<file path="config.mk">
export PLATFORM = ihp-sg13g2
export DESIGN_NAME = amm_burst_splitter_flat
export DESIGN_NICKNAME = d
export VERILOG_FILES = /design/src/rtl/amm_burst_splitter_if.sv /design/src/rtl/amm_burst_splitter.sv /design/src/flat_wrapper.sv
export SDC_FILE = /design/constraint.sdc
export NUM_CORES = 1
export LEC_CHECK = 0
export BUFFER_PORTS_ARGS = -buffer_cell sg13g2_buf_2
export CAP_MARGIN = 10
export CELL_PAD_IN_SITES_DETAIL_PLACEMENT = 1
export CELL_PAD_IN_SITES_GLOBAL_PLACEMENT = 1
export CORE_ASPECT_RATIO = 0.7
export CORE_MARGIN = 20
export CORE_UTILIZATION = 34
export DETAILED_ROUTE_END_ITERATION = 7
export PLACE_DENSITY = 0.91
export SYNTH_ARGS = -nofsm -noshare
export SYNTH_HDL_FRONTEND = slang
export SYNTH_SLANG_ARGS = --single-unit
</file>
<file path="constraint.sdc">
create_clock -name clk_m_i -period 1.95 [get_ports clk_m_i]
set_input_delay 0.195 -clock clk_m_i [delete_from_list [all_inputs] [get_ports clk_m_i]]
set_output_delay 0.195 -clock clk_m_i [all_outputs]
set_load 0.02 [all_outputs]
</file>
<file path="src/rtl/amm_burst_splitter_if.sv">
// rtl/amm_burst_splitter_if.sv - Avalon-MM port bundle shared by the upstream and downstream sides
interface amm_burst_splitter_if #(
   parameter int A_W     = 32,
   parameter int D_W     = 64,
   parameter int BURST_W = 8
);
   logic                 read;
   logic                 write;
   logic [A_W-1:0]       address;
   logic [BURST_W-1:0]   burstcount;
   logic [D_W/8-1:0]     byteenable;
   logic [D_W-1:0]       writedata;
   logic                 waitrequest;
   logic [D_W-1:0]       readdata;
   logic                 readdatavalid;

   modport master (
      output read, write, address, burstcount, byteenable, writedata,
      input  waitrequest, readdata, readdatavalid
   );

   modport slave (
      input  read, write, address, burstcount, byteenable, writedata,
      output waitrequest, readdata, readdatavalid
   );
endinterface

</file>
<file path="src/rtl/amm_burst_splitter.sv">
// rtl/amm_burst_splitter.sv - splits upstream Avalon-MM bursts into single-word downstream transfers
// Optional AMM_BURST_SPLITTER_RD_TRACK_EN: outstanding-read counter, rd_pending_o, no accept while reads pending.
module amm_burst_splitter #(
   parameter int A_W     = 32,
   parameter int D_W     = 64,
   parameter int BURST_W = 8
) (
   input  logic                  clk_m_i,
   input  logic                  rst_m_i,
   amm_burst_splitter_if.slave   us,
   amm_burst_splitter_if.master  ds
`ifdef AMM_BURST_SPLITTER_RD_TRACK_EN
   ,
   output logic                  rd_pending_o
`endif
);
   localparam int                 BE_W     = D_W / 8;
   localparam logic [A_W-1:0]     ADDR_INC = A_W'(D_W / 8);
   localparam logic [BURST_W-1:0] ONE_BEAT = BURST_W'(1);

   typedef enum logic [1:0] {IDLE, WR_BURST, RD_ISSUE} state_t;

   state_t             r_state, w_state_nxt;
   logic [BURST_W-1:0] r_count, w_count_nxt;
   logic [A_W-1:0]     r_addr, w_addr_nxt;
   logic [BE_W-1:0]    r_be, w_be_nxt;
   logic [BURST_W-1:0] w_len;
   logic               w_block;
   logic               w_ds_read, w_ds_write, w_us_wait;
   logic [A_W-1:0]     w_ds_addr;
   logic [BE_W-1:0]    w_ds_be;

   assign w_len = (us.burstcount == '0) ? ONE_BEAT : us.burstcount;

`ifdef AMM_BURST_SPLITTER_RD_TRACK_EN
   localparam logic [BURST_W:0] TRK_ONE = (BURST_W+1)'(1);
   logic [BURST_W:0] r_rd_out;
   logic             w_rd_inc;

   assign w_rd_inc = w_ds_read & ~ds.waitrequest;

   always_ff @(posedge clk_m_i or posedge rst_m_i) begin
      if (rst_m_i)
         r_rd_out <= '0;
      else if (w_rd_inc & ~ds.readdatavalid)
         r_rd_out <= r_rd_out + TRK_ONE;
      else if (~w_rd_inc & ds.readdatavalid)
         r_rd_out <= r_rd_out - TRK_ONE;
   end

   assign w_block      = (r_rd_out != '0);
   assign rd_pending_o = w_block;
`else
   assign w_block = 1'b0;
`endif

   always_ff @(posedge clk_m_i or posedge rst_m_i) begin
      if (rst_m_i) begin
         r_state <= IDLE;
         r_count <= '0;
         r_addr  <= '0;
         r_be    <= '0;
      end else begin
         r_state <= w_state_nxt;
         r_count <= w_count_nxt;
         r_addr  <= w_addr_nxt;
         r_be    <= w_be_nxt;
      end
   end

   always_comb begin
      w_state_nxt = r_state;
      w_count_nxt = r_count;
      w_addr_nxt  = r_addr;
      w_be_nxt    = r_be;
      w_ds_read   = 1'b0;
      w_ds_write  = 1'b0;
      w_ds_addr   = r_addr;
      w_ds_be     = us.byteenable;
      w_us_wait   = 1'b0;
      case (r_state)
         IDLE: begin
            // Write wins over a simultaneous read; the read simply stays stalled.
            if (w_block) begin
               w_us_wait = 1'b1;
            end else if (us.write) begin
               w_ds_write = 1'b1;
               w_ds_addr  = us.address;
               w_us_wait  = ds.waitrequest;
               if (!ds.waitrequest) begin
                  w_addr_nxt  = us.address + ADDR_INC;
                  w_count_nxt = w_len - ONE_BEAT;
                  if (w_len != ONE_BEAT)
                     w_state_nxt = WR_BURST;
               end
            end else if (us.read) begin
               w_addr_nxt  = us.address;
               w_count_nxt = w_len;
               w_be_nxt    = us.byteenable;
               w_state_nxt = RD_ISSUE;
            end
         end
         WR_BURST: begin
            w_ds_write = us.write;
            w_us_wait  = ds.waitrequest;
            if (us.write && !ds.waitrequest) begin
               w_addr_nxt  = r_addr + ADDR_INC;
               w_count_nxt = r_count - ONE_BEAT;
               if (r_count == ONE_BEAT)
                  w_state_nxt = IDLE;
            end
         end
         RD_ISSUE: begin
            w_ds_read = 1'b1;
            w_ds_be   = r_be;
            w_us_wait = 1'b1;
            if (!ds.waitrequest) begin
               w_addr_nxt  = r_addr + ADDR_INC;
               w_count_nxt = r_count - ONE_BEAT;
               if (r_count == ONE_BEAT)
                  w_state_nxt = IDLE;
            end
         end
         default: w_state_nxt = IDLE;
      endcase
   end

   // Command strobes are forced low during reset since IDLE passes us.write through.
   assign ds.read           = w_ds_read & ~rst_m_i;
   assign ds.write          = w_ds_write & ~rst_m_i;
   assign ds.address        = w_ds_addr;
   assign ds.byteenable     = w_ds_be;
   assign ds.writedata      = us.writedata;
   assign ds.burstcount     = ONE_BEAT;
   assign us.waitrequest    = w_us_wait;
   assign us.readdata       = ds.readdata;
   assign us.readdatavalid  = ds.readdatavalid;
endmodule

</file>
<file path="src/flat_wrapper.sv">
// flat-port wrapper written by rule: the top's interface ports become plain ports
module amm_burst_splitter_flat 
#(
   parameter int A_W     = 32,
   parameter int D_W     = 64,
   parameter int BURST_W = 8
)
  (clk_m_i, rst_m_i, us_read, us_write, us_address, us_burstcount, us_byteenable, us_writedata, us_waitrequest, us_readdata, us_readdatavalid, ds_read, ds_write, ds_address, ds_burstcount, ds_byteenable, ds_writedata, ds_waitrequest, ds_readdata, ds_readdatavalid);
  amm_burst_splitter_if #(.A_W(A_W), .D_W(D_W), .BURST_W(BURST_W)) us_i ();
  amm_burst_splitter_if #(.A_W(A_W), .D_W(D_W), .BURST_W(BURST_W)) ds_i ();
  input  logic clk_m_i;
  input  logic rst_m_i;
  input wire logic [$bits(us_i.read)-1:0] us_read;
  input wire logic [$bits(us_i.write)-1:0] us_write;
  input wire logic [$bits(us_i.address)-1:0] us_address;
  input wire logic [$bits(us_i.burstcount)-1:0] us_burstcount;
  input wire logic [$bits(us_i.byteenable)-1:0] us_byteenable;
  input wire logic [$bits(us_i.writedata)-1:0] us_writedata;
  output wire logic [$bits(us_i.waitrequest)-1:0] us_waitrequest;
  output wire logic [$bits(us_i.readdata)-1:0] us_readdata;
  output wire logic [$bits(us_i.readdatavalid)-1:0] us_readdatavalid;
  output wire logic [$bits(ds_i.read)-1:0] ds_read;
  output wire logic [$bits(ds_i.write)-1:0] ds_write;
  output wire logic [$bits(ds_i.address)-1:0] ds_address;
  output wire logic [$bits(ds_i.burstcount)-1:0] ds_burstcount;
  output wire logic [$bits(ds_i.byteenable)-1:0] ds_byteenable;
  output wire logic [$bits(ds_i.writedata)-1:0] ds_writedata;
  input wire logic [$bits(ds_i.waitrequest)-1:0] ds_waitrequest;
  input wire logic [$bits(ds_i.readdata)-1:0] ds_readdata;
  input wire logic [$bits(ds_i.readdatavalid)-1:0] ds_readdatavalid;
  assign us_i.read = us_read;
  assign us_i.write = us_write;
  assign us_i.address = us_address;
  assign us_i.burstcount = us_burstcount;
  assign us_i.byteenable = us_byteenable;
  assign us_i.writedata = us_writedata;
  assign us_waitrequest = us_i.waitrequest;
  assign us_readdata = us_i.readdata;
  assign us_readdatavalid = us_i.readdatavalid;
  assign ds_read = ds_i.read;
  assign ds_write = ds_i.write;
  assign ds_address = ds_i.address;
  assign ds_burstcount = ds_i.burstcount;
  assign ds_byteenable = ds_i.byteenable;
  assign ds_writedata = ds_i.writedata;
  assign ds_i.waitrequest = ds_waitrequest;
  assign ds_i.readdata = ds_readdata;
  assign ds_i.readdatavalid = ds_readdatavalid;
  amm_burst_splitter #(.A_W(A_W), .D_W(D_W), .BURST_W(BURST_W)) u_core (.clk_m_i(clk_m_i), .rst_m_i(rst_m_i), .us(us_i), .ds(ds_i));
endmodule
</file>
==> qor.csv, run 1 <==
stage,metric,value,unit
logic_synthesis,cell accounting for the most synthesized area,dfrbpq_1,
clock_tree,latest clock arrival within the worst-skew pair,0.18,ns
clock_tree,# clock sinks,50,
clock_tree,clock-pin slew on the worst setup and hold paths,0.03,ns
global_route,first-pass GRT wire length,32990,um
drt,Antenna Nets Post-Route,0,
logic_synthesis,Yosys reg bits,50,
drt,Routed wire per std cell,35.21,um
worst_setup_path,r2r setup slk,0.34,ns
clock_tree,Post-CTS Resized,0,
worst_setup_path,crit start category,input port,
place,Buffers on Ports,95,
drt,Post-Route WL,22330,um
logic_synthesis,Netlist cell types,33,
logic_synthesis,sequential element share of the synthesized area,28.90,%
logic_synthesis,Gate Count Post-Synth,653,
place,Placer Congestion,0.5097,
clock_tree,Max clock buf depth,2,
floorplan,initial core utilization,35.05,%
finish,share of layout cells above drive strength 1,17.35,%
sta,setup slack after layout,0.3113,ns
clock_tree,CTS tree,built,
sta,Worst Max-Slew Pin Slew,0.4610,ns
worst_setup_path,CP Class,in -> out,
floorplan,Die Footprint,0.03936,mm^2
sta,RSZ-0062 raised after global routing,no,
sta,Worst Skew,0.003678,ns
power_and_ir_drop,leakage,950.5,nW
sta,WHS,0.2214,ns
global_route,antenna violations before repair,0,
power_and_ir_drop,Worst VDD drop,6869,uV
logic_synthesis,Yosys warning total,1,
power_and_ir_drop,power density cells,685.2,mW/mm^2
clock_tree,CTS root buffer,buf_8,
sta,endpoints failing setup,0,
place,Final HPWL DP,18600,um
floorplan,Cell Rows,34,
drt,via count,4388,
min_path,Hold WC Path Type,in -> reg,
logic_synthesis,post-synth top area share,28.90,%
logic_synthesis,"top cells by count, synth","160 x buf_1, 50 x dfrbpq_1, 50 x mux2_1, 49 x o21ai_1, 34 x nand2_1",
logic_synthesis,"count leader, synth",buf_1,
sta,Final TNS setup,0,ns
drt,vias per cell,6.921,
global_route,Global Route Usage Sum,7.393,%
sta,slew margin rel.,81.62,%
logic_synthesis,top post-synthesis cells by area,"dfrbpq_1 29%, buf_1 14%, mux2_1 11%",
finish,Final nets,812,
sta,"Hold Vio Cnt, Final",0,
finish,# fillers,1813,
global_route,largest net degree at the start of global routing,9,
floorplan,core area,0.02418,mm^2
status,run status,completed,
drt,drt drc,0,
clock_tree,Num CTS Buffers,9,
sta,max-fanout violation count,0,
clock_tree,H-tree Lvls,3,
finish,Layout area overhead,0.7494,%
clock_tree,Post-CTS Hold Buffers,0,
global_route,Congestion Overflow GR,0,
logic_synthesis,syn avg cell area,12.98,um^2
floorplan,die width,228.7,um
finish,Util after Layout,35.31,%
worst_setup_path,worst-path maximum fanout,7,
worst_setup_path,Setup crit end kind,primary output,
flow_run,Max-Cap Viols,0,
drt,Initial DRC Count,122,
logic_synthesis,predominant post-synthesis flop cell,dfrbpq_1,
sta,min Tclk post-route,1.639,ns
logic_synthesis,"Cell Area, Synth",0.008475,mm^2
global_route,vias in the first global route,4779,
floorplan,IO Count,362,
worst_setup_path,Worst EP arrival,1.44,ns
sta,Final Max Slew Viols,0,
sta,fin crit share,84.04,%
finish,ant diodes,0,
drt,Pre-Repair DR Iteration Count,4,
clock_tree,postcts setup bufs,0,
sta,Peak Freq,610.2,MHz
floorplan,Die Height,172.1,um
floorplan,tapcells inserted,0,
worst_setup_path,Crit path required time,1.75,ns
place,Post-Place Setup Slack,0.2782,ns
## worst max-delay path, cell delays in order
cell     delay (ns)
buf_2          0.09
buf_1          0.16
buf_1          0.18
nand2_1        0.21
buf_1          0.21
buf_1          0.14
o21ai_1        0.12
buf_2          0.13
## metrics by stage
step / total power, W / area, um^2 / instances
CTS: 0.005872 / 8539 / 634
detailed placement: 0.005242 / 8294 / 619
floorplan: 0.004424 / 8519 / 659
global placement: 0.005161 / 8294 / 619
global route: 0.006210 / 8539 / 634
finish: 0.005850 / 8539 / 634
## metal layers
metal	vias up	wire length (um)	global-route usage, %
Metal2	2197	10290	15.29
Metal1	2130	-	-
Metal5	-	21	0
Metal4	2	314	0
Metal3	59	11700	14.31
## path summary, 6_finish.rpt
path | from | endpoint | cells past startpoint
max in group asynchronous | rst_m_i | u_core.r_state[0]$_DFFE_PP0P_ | 4
worst max-delay path | us_write | ds_address[29] | 8
worst min register to register | u_core.r_addr[1]$_DFFE_PP0P_ | u_core.r_addr[1]$_DFFE_PP0P_ | 1
worst max register to register | u_core.r_addr[6]$_DFFE_PP0P_ | u_core.r_addr[18]$_DFFE_PP0P_ | 6
min in group asynchronous | rst_m_i | u_core.r_count[1]$_DFFE_PP0P_ | 2
worst min-delay path | us_address[2] | u_core.r_addr[2]$_DFFE_PP0P_ | 2
## cell usage in the layout, fill, tap and decap left out, drive strengths merged
cell / netlist / final
nor2b: 4 / 4
and3: 8 / 8
a22oi: 7 / 7
nand3b: 1 / 1
mux2: 50 / 50
buf: 182 / 151
a21oi: 31 / 31
or4: 6 / 6
xor2: 11 / 11
and4: 8 / 8
and2: 12 / 12
tielo: 1 / 7
nor2: 29 / 29
tiehi: 1 / 1
inv: 30 / 36
nand3: 21 / 21
nand2b: 6 / 6
xnor2: 14 / 14
nand2: 34 / 34
or2: 7 / 7
o21ai: 49 / 49
a221oi: 21 / 21
nor4: 22 / 22
dfrbpq: 50 / 50
a21o: 10 / 10
or3: 6 / 6
nor3: 16 / 16
nand4: 16 / 16
## state kept, by name, summed over array words and instances, names as in the netlist
signal	cells
u_core.r_addr	32
u_core.r_be	8
u_core.r_count	8
u_core.r_state	2
## area by class of cell
cell class                      count  area (um^2)  area share, %
Clock buffer                        9        212.3          2.486
Clock inverter                      6        32.66         0.3825
Inverter                           30        163.3          1.912
Multi-Input combinational cell    389         4400          51.53
Sequential cell                    50         2449          28.69
Tie cell                            8        58.06         0.6800
Timing Repair Buffer              142         1223          14.32
## logic make-up after synthesis
group / synth area share [%]
AOI/OAI and AO/OA: 14.56
xor gates and xnor gates: 4.282
and+or+nand+nor: 22.37
DFF: 28.90
other: 0.1713
muxes: 10.70
buffers and inverters: 19.01
## report_power, final
group / switching (W) / total (W) / internal [W]
Combinational: 0.00163 / 0.00279 / 0.00116
Sequential: 0.000353 / 0.00245 / 0.00209
Clock: 0.000264 / 0.000613 / 0.000349
Total: 0.00224 / 0.00585 / 0.00361
(Power assumes the default switching activity.)
==> run 2: changes to the inputs <==
- CORE_UTILIZATION: 34 -> 28
- PLACE_DENSITY: 0.91 -> 0.8
- clock period: 1.95 -> 1.4 ns (I/O delays scaled with it)
==> run 2 against run 1 <==
  * First-iteration DRC count up 52%
  * Clock power up 46%
  * Clock-buffer cell count unchanged
  * Critical path depth unchanged
  * Sequential share of layout area down 2.4 points
  * Sequential cell count unchanged
  * Highest routed layer unchanged
  * Via count up 5.1%
  * Sequential power up 34%
  * Die area up 17%
  * Hold slack worse by 0.066 ns
==> qor.csv, run 2 (synthesized netlist as in run 1, its figures left out) <==
stage,metric,value,unit
status,run status,completed,
sta,min Tclk post-route,1.320,ns
global_route,Congestion Overflow GR,0,
global_route,largest net degree at the start of global routing,9,
floorplan,core area,0.02900,mm^2
drt,Metal4 Wirelength,408,um
floorplan,Die Footprint,0.04601,mm^2
floorplan,IO Count,362,
clock_tree,latest clock arrival within the worst-skew pair,0.18,ns
global_route,gr busiest metal,Metal2,
place,Placer Congestion,0.5206,
drt,Antenna Nets Post-Route,0,
sta,Worst Max-Slew Pin Slew,0.3883,ns
finish,"most common cell after layout, fill and taps aside",buf_2,
sta,"Hold Vio Cnt, Final",0,
clock_tree,CTS tree,built,
finish,Layout area overhead,10.36,%
worst_setup_path,Crit path required time,1.43,ns
min_path,Hold WC Path Type,in -> reg,
sta,Worst Skew,0.003682,ns
drt,via count,4610,
finish,Largest register FFs,32,
worst_setup_path,Setup crit end kind,register,
global_route,Metal4 Track Usage GR,0.1358,%
sta,max-fanout violation count,0,
sta,Peak Freq,757.7,MHz
clock_tree,Num CTS Buffers,9,
power_and_ir_drop,leakage,1198,nW
floorplan,initial core utilization,29.22,%
worst_setup_path,crit start category,register,
drt,Initial DRC Count,186,
floorplan,tapcells inserted,0,
clock_tree,Max clock buf depth,2,
power_and_ir_drop,Worst VDD drop,8603,uV
finish,Largest regs,"u_core.r_addr (32), u_core.r_be (8), u_core.r_count (8)",
sta,slew margin rel.,84.51,%
sta,WHS,0.1556,ns
clock_tree,# clock sinks,50,
worst_setup_path,Worst EP arrival,1.35,ns
floorplan,die width,247.9,um
power_and_ir_drop,power density cells,928.6,mW/mm^2
sta,Final TNS setup,0,ns
global_route,antenna violations before repair,0,
sta,Final Max Slew Viols,0,
clock_tree,CTS root buffer,buf_8,
finish,share of layout cells above drive strength 1,21.97,%
finish,Final nets,897,
clock_tree,Post-CTS Hold Buffers,0,
global_route,GR Util Metal3,13.06,%
finish,final instance count without filler cells,719,
clock_tree,H-tree Lvls,3,
drt,Metal2 wire length,11140,um
flow_run,Max-Cap Viols,0,
finish,ant diodes,0,
finish,Largest Register,u_core.r_addr,
floorplan,Cell Rows,37,
global_route,vias in the first global route,5077,
global_route,Global Route Usage Sum,6.810,%
place,placed insts,694,
drt,vias per cell,6.412,
drt,WL Metal3,12560,um
sta,endpoints failing setup,0,
place,Final HPWL DP,20320,um
place,Buffers on Ports,95,
clock_tree,clock-pin slew on the worst setup and hold paths,0.03,ns
drt,drt drc,0,
worst_setup_path,worst-path maximum fanout,8,
global_route,first-pass GRT wire length,35460,um
drt,Pre-Repair DR Iteration Count,4,
sta,fin crit share,94.27,%
floorplan,Die Height,185.6,um
global_route,Metal2 Use GR,14.10,%
drt,Routed wire per std cell,33.53,um
finish,most frequent cells in the layout,"123 x buf_2, 90 x buf_1, 50 x mux2_1, 49 x o21ai_1, 47 x dfrbpq_1",
drt,Post-Route WL,24110,um
worst_setup_path,CP Class,reg -> reg,
-- run 2: cell count changes in the layout (fill, tap and decap cells not counted), sizes merged --
cell  delta
buf     +85
-- run 2: final timing paths --
path | slack, ns | depth (start not counted) | to | from
setup / recovery | 0.08 | 8 | u_core.r_addr[8]$_DFFE_PP0P_ | u_core.r_state[0]$_DFFE_PP0P_
hold / removal | 0.16 | 2 | u_core.r_addr[0]$_DFFE_PP0P_ | us_address[0]
setup reg to reg | 0.08 | 8 | u_core.r_addr[8]$_DFFE_PP0P_ | u_core.r_state[0]$_DFFE_PP0P_
hold reg to reg | 0.32 | 1 | u_core.r_be[1]$_DFFE_PP0P_ | u_core.r_be[1]$_DFFE_PP0P_
max in group asynchronous | 0.72 | 4 | u_core.r_addr[9]$_DFFE_PP0P_ | rst_m_i
min in group asynchronous | 0.32 | 2 | u_core.r_count[7]$_DFFE_PP0P_ | rst_m_i
-- run 2: repair_timing --
| action | 4_1_cts | 5_1_grt |
|---|---|---|
| endpoints found under the hold margin | 0 | 0 |
| gates resized for setup | 5 | 9 |
| setup endpoints to repair | 26 | 30 |
| pin swaps | 1 | 7 |
| setup buffers | 2 | 8 |
-- run 2: routing by layer --
metal	part of all wire, %	up-vias
Metal3	52	78
Metal1	-	2303
Metal2	46	2227
Metal4	1.7	2
Metal5	0.017	-
-- run 2: final cells by class --
class                           instances  area, um^2
Fill cell                            2201       19650
Multi-Input combinational cell        389        4433
Sequential cell                        50        2455
Timing Repair Buffer                  227        1999
Clock buffer                            9       212.3
Inverter                               30       163.3
Tie cell                                8       58.06
Clock inverter                          6       32.66
-- run 2: worst max-delay path, cell delays in order (launching register included) --
cell and delay [ns]:
dfrbpq_2 0.22, buf_1 0.11, or2_1 0.13, and2_1 0.12
nor2_2 0.11, buf_4 0.14, buf_2 0.13, a21oi_1 0.08
a221oi_1 0.12
-- run 2: through the flow --
| step | cell area (um^2) | worst slack, ns | utilization, % | total power, W |
|---|---|---|---|---|
| global placement | 8972 | -0.1540 | 30.94 | 0.007577 |
| global route | 9353 | -0.01349 | 32.25 | 0.009209 |
| floorplan | 8519 | 0.04954 | - | 0.006162 |
| CTS | 9241 | 0.009779 | 31.86 | 0.008641 |
| finish | 9353 | 0.08025 | 32.25 | 0.008685 |
| detailed placement | 8972 | -0.1608 | 30.94 | 0.007700 |
-- run 2: report_power, final --
part | total (W) | switching, W | internal, W
Combinational | 0.00450 | 0.00257 | 0.00193
Clock | 0.000894 | 0.000407 | 0.000487
Sequential | 0.00329 | 0.000365 | 0.00292
Total | 0.00869 | 0.00334 | 0.00534
==> run 3: changes to the inputs <==
- CORE_UTILIZATION: 28 -> 34
- GPL_TIMING_DRIVEN: not set -> 0
- PLACE_DENSITY: 0.8 -> 0.91
- clock period: 1.4 -> 1.6 ns (I/O delays scaled with it)
==> run 3 against run 2 <==
  * Worst setup slack worse by 0.022 ns
  * Clock-buffer cell count did not move
  * Critical endpoint is now u_core.r_state[0]$_DFFE_PP0P_
  * Highest routed layer unchanged
  * Via count grew 20%
  * Die area fell by 14%
  * Sequential cell count unchanged
  * Critical path type is now in -> reg
  * Critical path depth up 2
  * Hold slack gained 0.027 ns
  * Final cell count increased by 31%
  * Combinational power shrank 4%
  * First-iteration DRC count is 33% higher
  * Non-clock buffer count grew 221
==> qor.csv, run 3 (synthesized netlist as in run 1, its figures left out) <==
stage,metric,value,unit
worst_setup_path,Worst EP arrival,1.60,ns
clock_tree,Num CTS Buffers,9,
worst_setup_path,worst-path maximum fanout,8,
drt,Metal4 Wirelength,746,um
place,Final HPWL DP,28000,um
floorplan,IO Count,362,
min_path,Hold WC Path Type,in -> reg,
power_and_ir_drop,Seq pwr share,36.4,%
finish,# fillers,1870,
power_and_ir_drop,leakage,762.4,nW
clock_tree,# clock sinks,50,
global_route,Global Route Usage Sum,10.48,%
drt,Metal2 wire length,19100,um
status,run status,completed,
power_and_ir_drop,Power Internal,0.004822,W
clock_tree,CTS tree,built,
place,Placer Congestion,0.5402,
sta,"Hold Vio Cnt, Final",0,
clock_tree,latest clock arrival within the worst-skew pair,0.18,ns
power_and_ir_drop,Clock power frac,9.7,%
finish,Final nets,1118,
drt,Pre-Repair DR Iteration Count,4,
finish,Layout area overhead,33.27,%
finish,Largest register FFs,32,
clock_tree,H-tree Lvls,3,
sta,Worst Max-Slew Pin Slew,0.4629,ns
sta,Final TNS setup,0,ns
sta,min Tclk post-route,1.542,ns
finish,Largest Register,u_core.r_addr,
worst_setup_path,CP Class,in -> reg,
sta,Final Max Slew Viols,0,
finish,Largest regs,"u_core.r_addr (32), u_core.r_be (8), u_core.r_count (8)",
global_route,antenna violations before repair,0,
floorplan,tapcells inserted,0,
place,Buffers on Ports,219,
power_and_ir_drop,Worst VDD drop,14720,uV
drt,WL Metal3,13090,um
clock_tree,Post-CTS Hold Buffers,0,
power_and_ir_drop,NetSw,0.003207,W
finish,Util after Layout,46.71,%
floorplan,die width,228.7,um
drt,via count,5515,
power_and_ir_drop,power density cells,711.0,mW/mm^2
finish,"most common cell after layout, fill and taps aside",buf_2,
finish,multi-input logic area,0.004478,mm^2
place,Post-Place Setup Slack,-0.3705,ns
sta,max-fanout violation count,0,
sta,endpoints failing setup,0,
floorplan,Die Footprint,0.03936,mm^2
drt,Antenna Nets Post-Route,0,
sta,setup slack after layout,0.05817,ns
floorplan,core area,0.02418,mm^2
finish,register area,0.002449,mm^2
global_route,largest net degree at the start of global routing,9,
global_route,first-pass GRT wire length,46080,um
global_route,Congestion Overflow GR,0,
power_and_ir_drop,net switching fraction of the power,39.94,%
drt,Routed wire per std cell,35.08,um
finish,most frequent cells in the layout,"244 x buf_2, 186 x buf_1, 50 x mux2_1, 50 x dfrbpq_1, 49 x o21ai_1",
sta,RSZ-0062 raised after global routing,no,
floorplan,Die Height,172.1,um
worst_setup_path,Crit path required time,1.66,ns
worst_setup_path,Setup crit end kind,register,
finish,ant diodes,0,
power_and_ir_drop,Combinational Power Share,54.0,%
drt,drt drc,0,
worst_setup_path,crit start category,input port,
drt,vias per cell,5.867,
global_route,vias in the first global route,5843,
clock_tree,Max clock buf depth,2,
clock_tree,clock-pin slew on the worst setup and hold paths,0.03,ns
sta,Worst Skew,0.007273,ns
floorplan,initial core utilization,35.05,%
clock_tree,CTS root buffer,buf_8,
drt,Initial DRC Count,247,
flow_run,Max-Cap Viols,0,
sta,fin crit share,96.36,%
drt,Post-Route WL,32980,um
sta,slew margin rel.,81.54,%
finish,share of layout cells above drive strength 1,30.21,%
floorplan,Cell Rows,34,
sta,Peak Freq,648.6,MHz
-- run 3: changes by cell type in the layout (fill, tap and decap cells not counted), moves of 3 or more --
cell and delta:
buf_1 +96, buf_2 +121, dfrbpq_1 +3, dfrbpq_2 -3
nor4_1 -3, nor4_2 +3
-- run 3: area by class of cell --
class,instances,share of cell area [%]
Clock inverter,6,0.2892
Sequential cell,50,21.69
Timing Repair Buffer,269,21.86
Tie cell,8,0.5141
Clock buffer,9,1.880
Buffer,179,12.67
Multi-Input combinational cell,389,39.65
Inverter,30,1.446
-- run 3: per-stage QoR --
step | hold slack [ns] | power, W | cells | instance area (um^2)
4_1_cts | 0.1697 | 0.007860 | 933 | 11130
3_5_place_dp | 0.3110 | 0.006978 | 915 | 10770
6_report | 0.1827 | 0.008030 | 940 | 11290
5_1_grt | 0.1649 | 0.008441 | 940 | 11290
3_3_place_gp | 0.3063 | 0.006700 | 878 | 10510
2_1_floorplan | 0.2807 | 0.005392 | 659 | 8519
-- run 3: final timing paths --
kind,from,to,slack [ns],cells past startpoint
setup / recovery,us_write,u_core.r_state[0]$_DFFE_PP0P_,0.06,10
hold / removal,us_byteenable[2],u_core.r_be[2]$_DFFE_PP0P_,0.18,2
setup reg to reg,u_core.r_state[1]$_DFFE_PP0P_,u_core.r_addr[23]$_DFFE_PP0P_,0.07,9
hold reg to reg,u_core.r_be[2]$_DFFE_PP0P_,u_core.r_be[2]$_DFFE_PP0P_,0.32,1
max in group asynchronous,rst_m_i,u_core.r_addr[22]$_DFFE_PP0P_,0.64,5
min in group asynchronous,rst_m_i,u_core.r_addr[29]$_DFFE_PP0P_,0.36,3
-- run 3: layer usage --
metal	up-vias	part of all wire (%)	track usage, %
Metal3	116	40	15.63
Metal4	2	2.3	0
Metal5	-	0.11	0
Metal1	2755	-	-
Metal2	2642	58	27.74
-- run 3: what timing repair did --
action / in CTS / in global routing
pin swaps: 3 / 7
resized for setup: 20 / 19
endpoints found under the setup margin: 62 / 43
setup buffers: 5 / 8
-- run 3: power groups by stage --
stage | Clock (W) | Sequential [W] | Combinational [W]
5_1_grt | 0.000827 | 0.00297 | 0.00465
3_3_place_gp | 0 | 0.00291 | 0.00380
6_report | 0.000776 | 0.00292 | 0.00433
2_1_floorplan | 0 | 0.00279 | 0.00260
3_5_place_dp | 0 | 0.00292 | 0.00406
4_1_cts | 0.000777 | 0.00291 | 0.00417
-- run 3: critical path, cell delays in order --
cell      delay [ns]
buf_16          0.06
buf_2           0.12
buf_2           0.11
buf_2           0.13
nor2b_1         0.11
nand2_1         0.08
buf_2           0.10
buf_1           0.19
a221oi_1        0.32
mux2_1          0.22
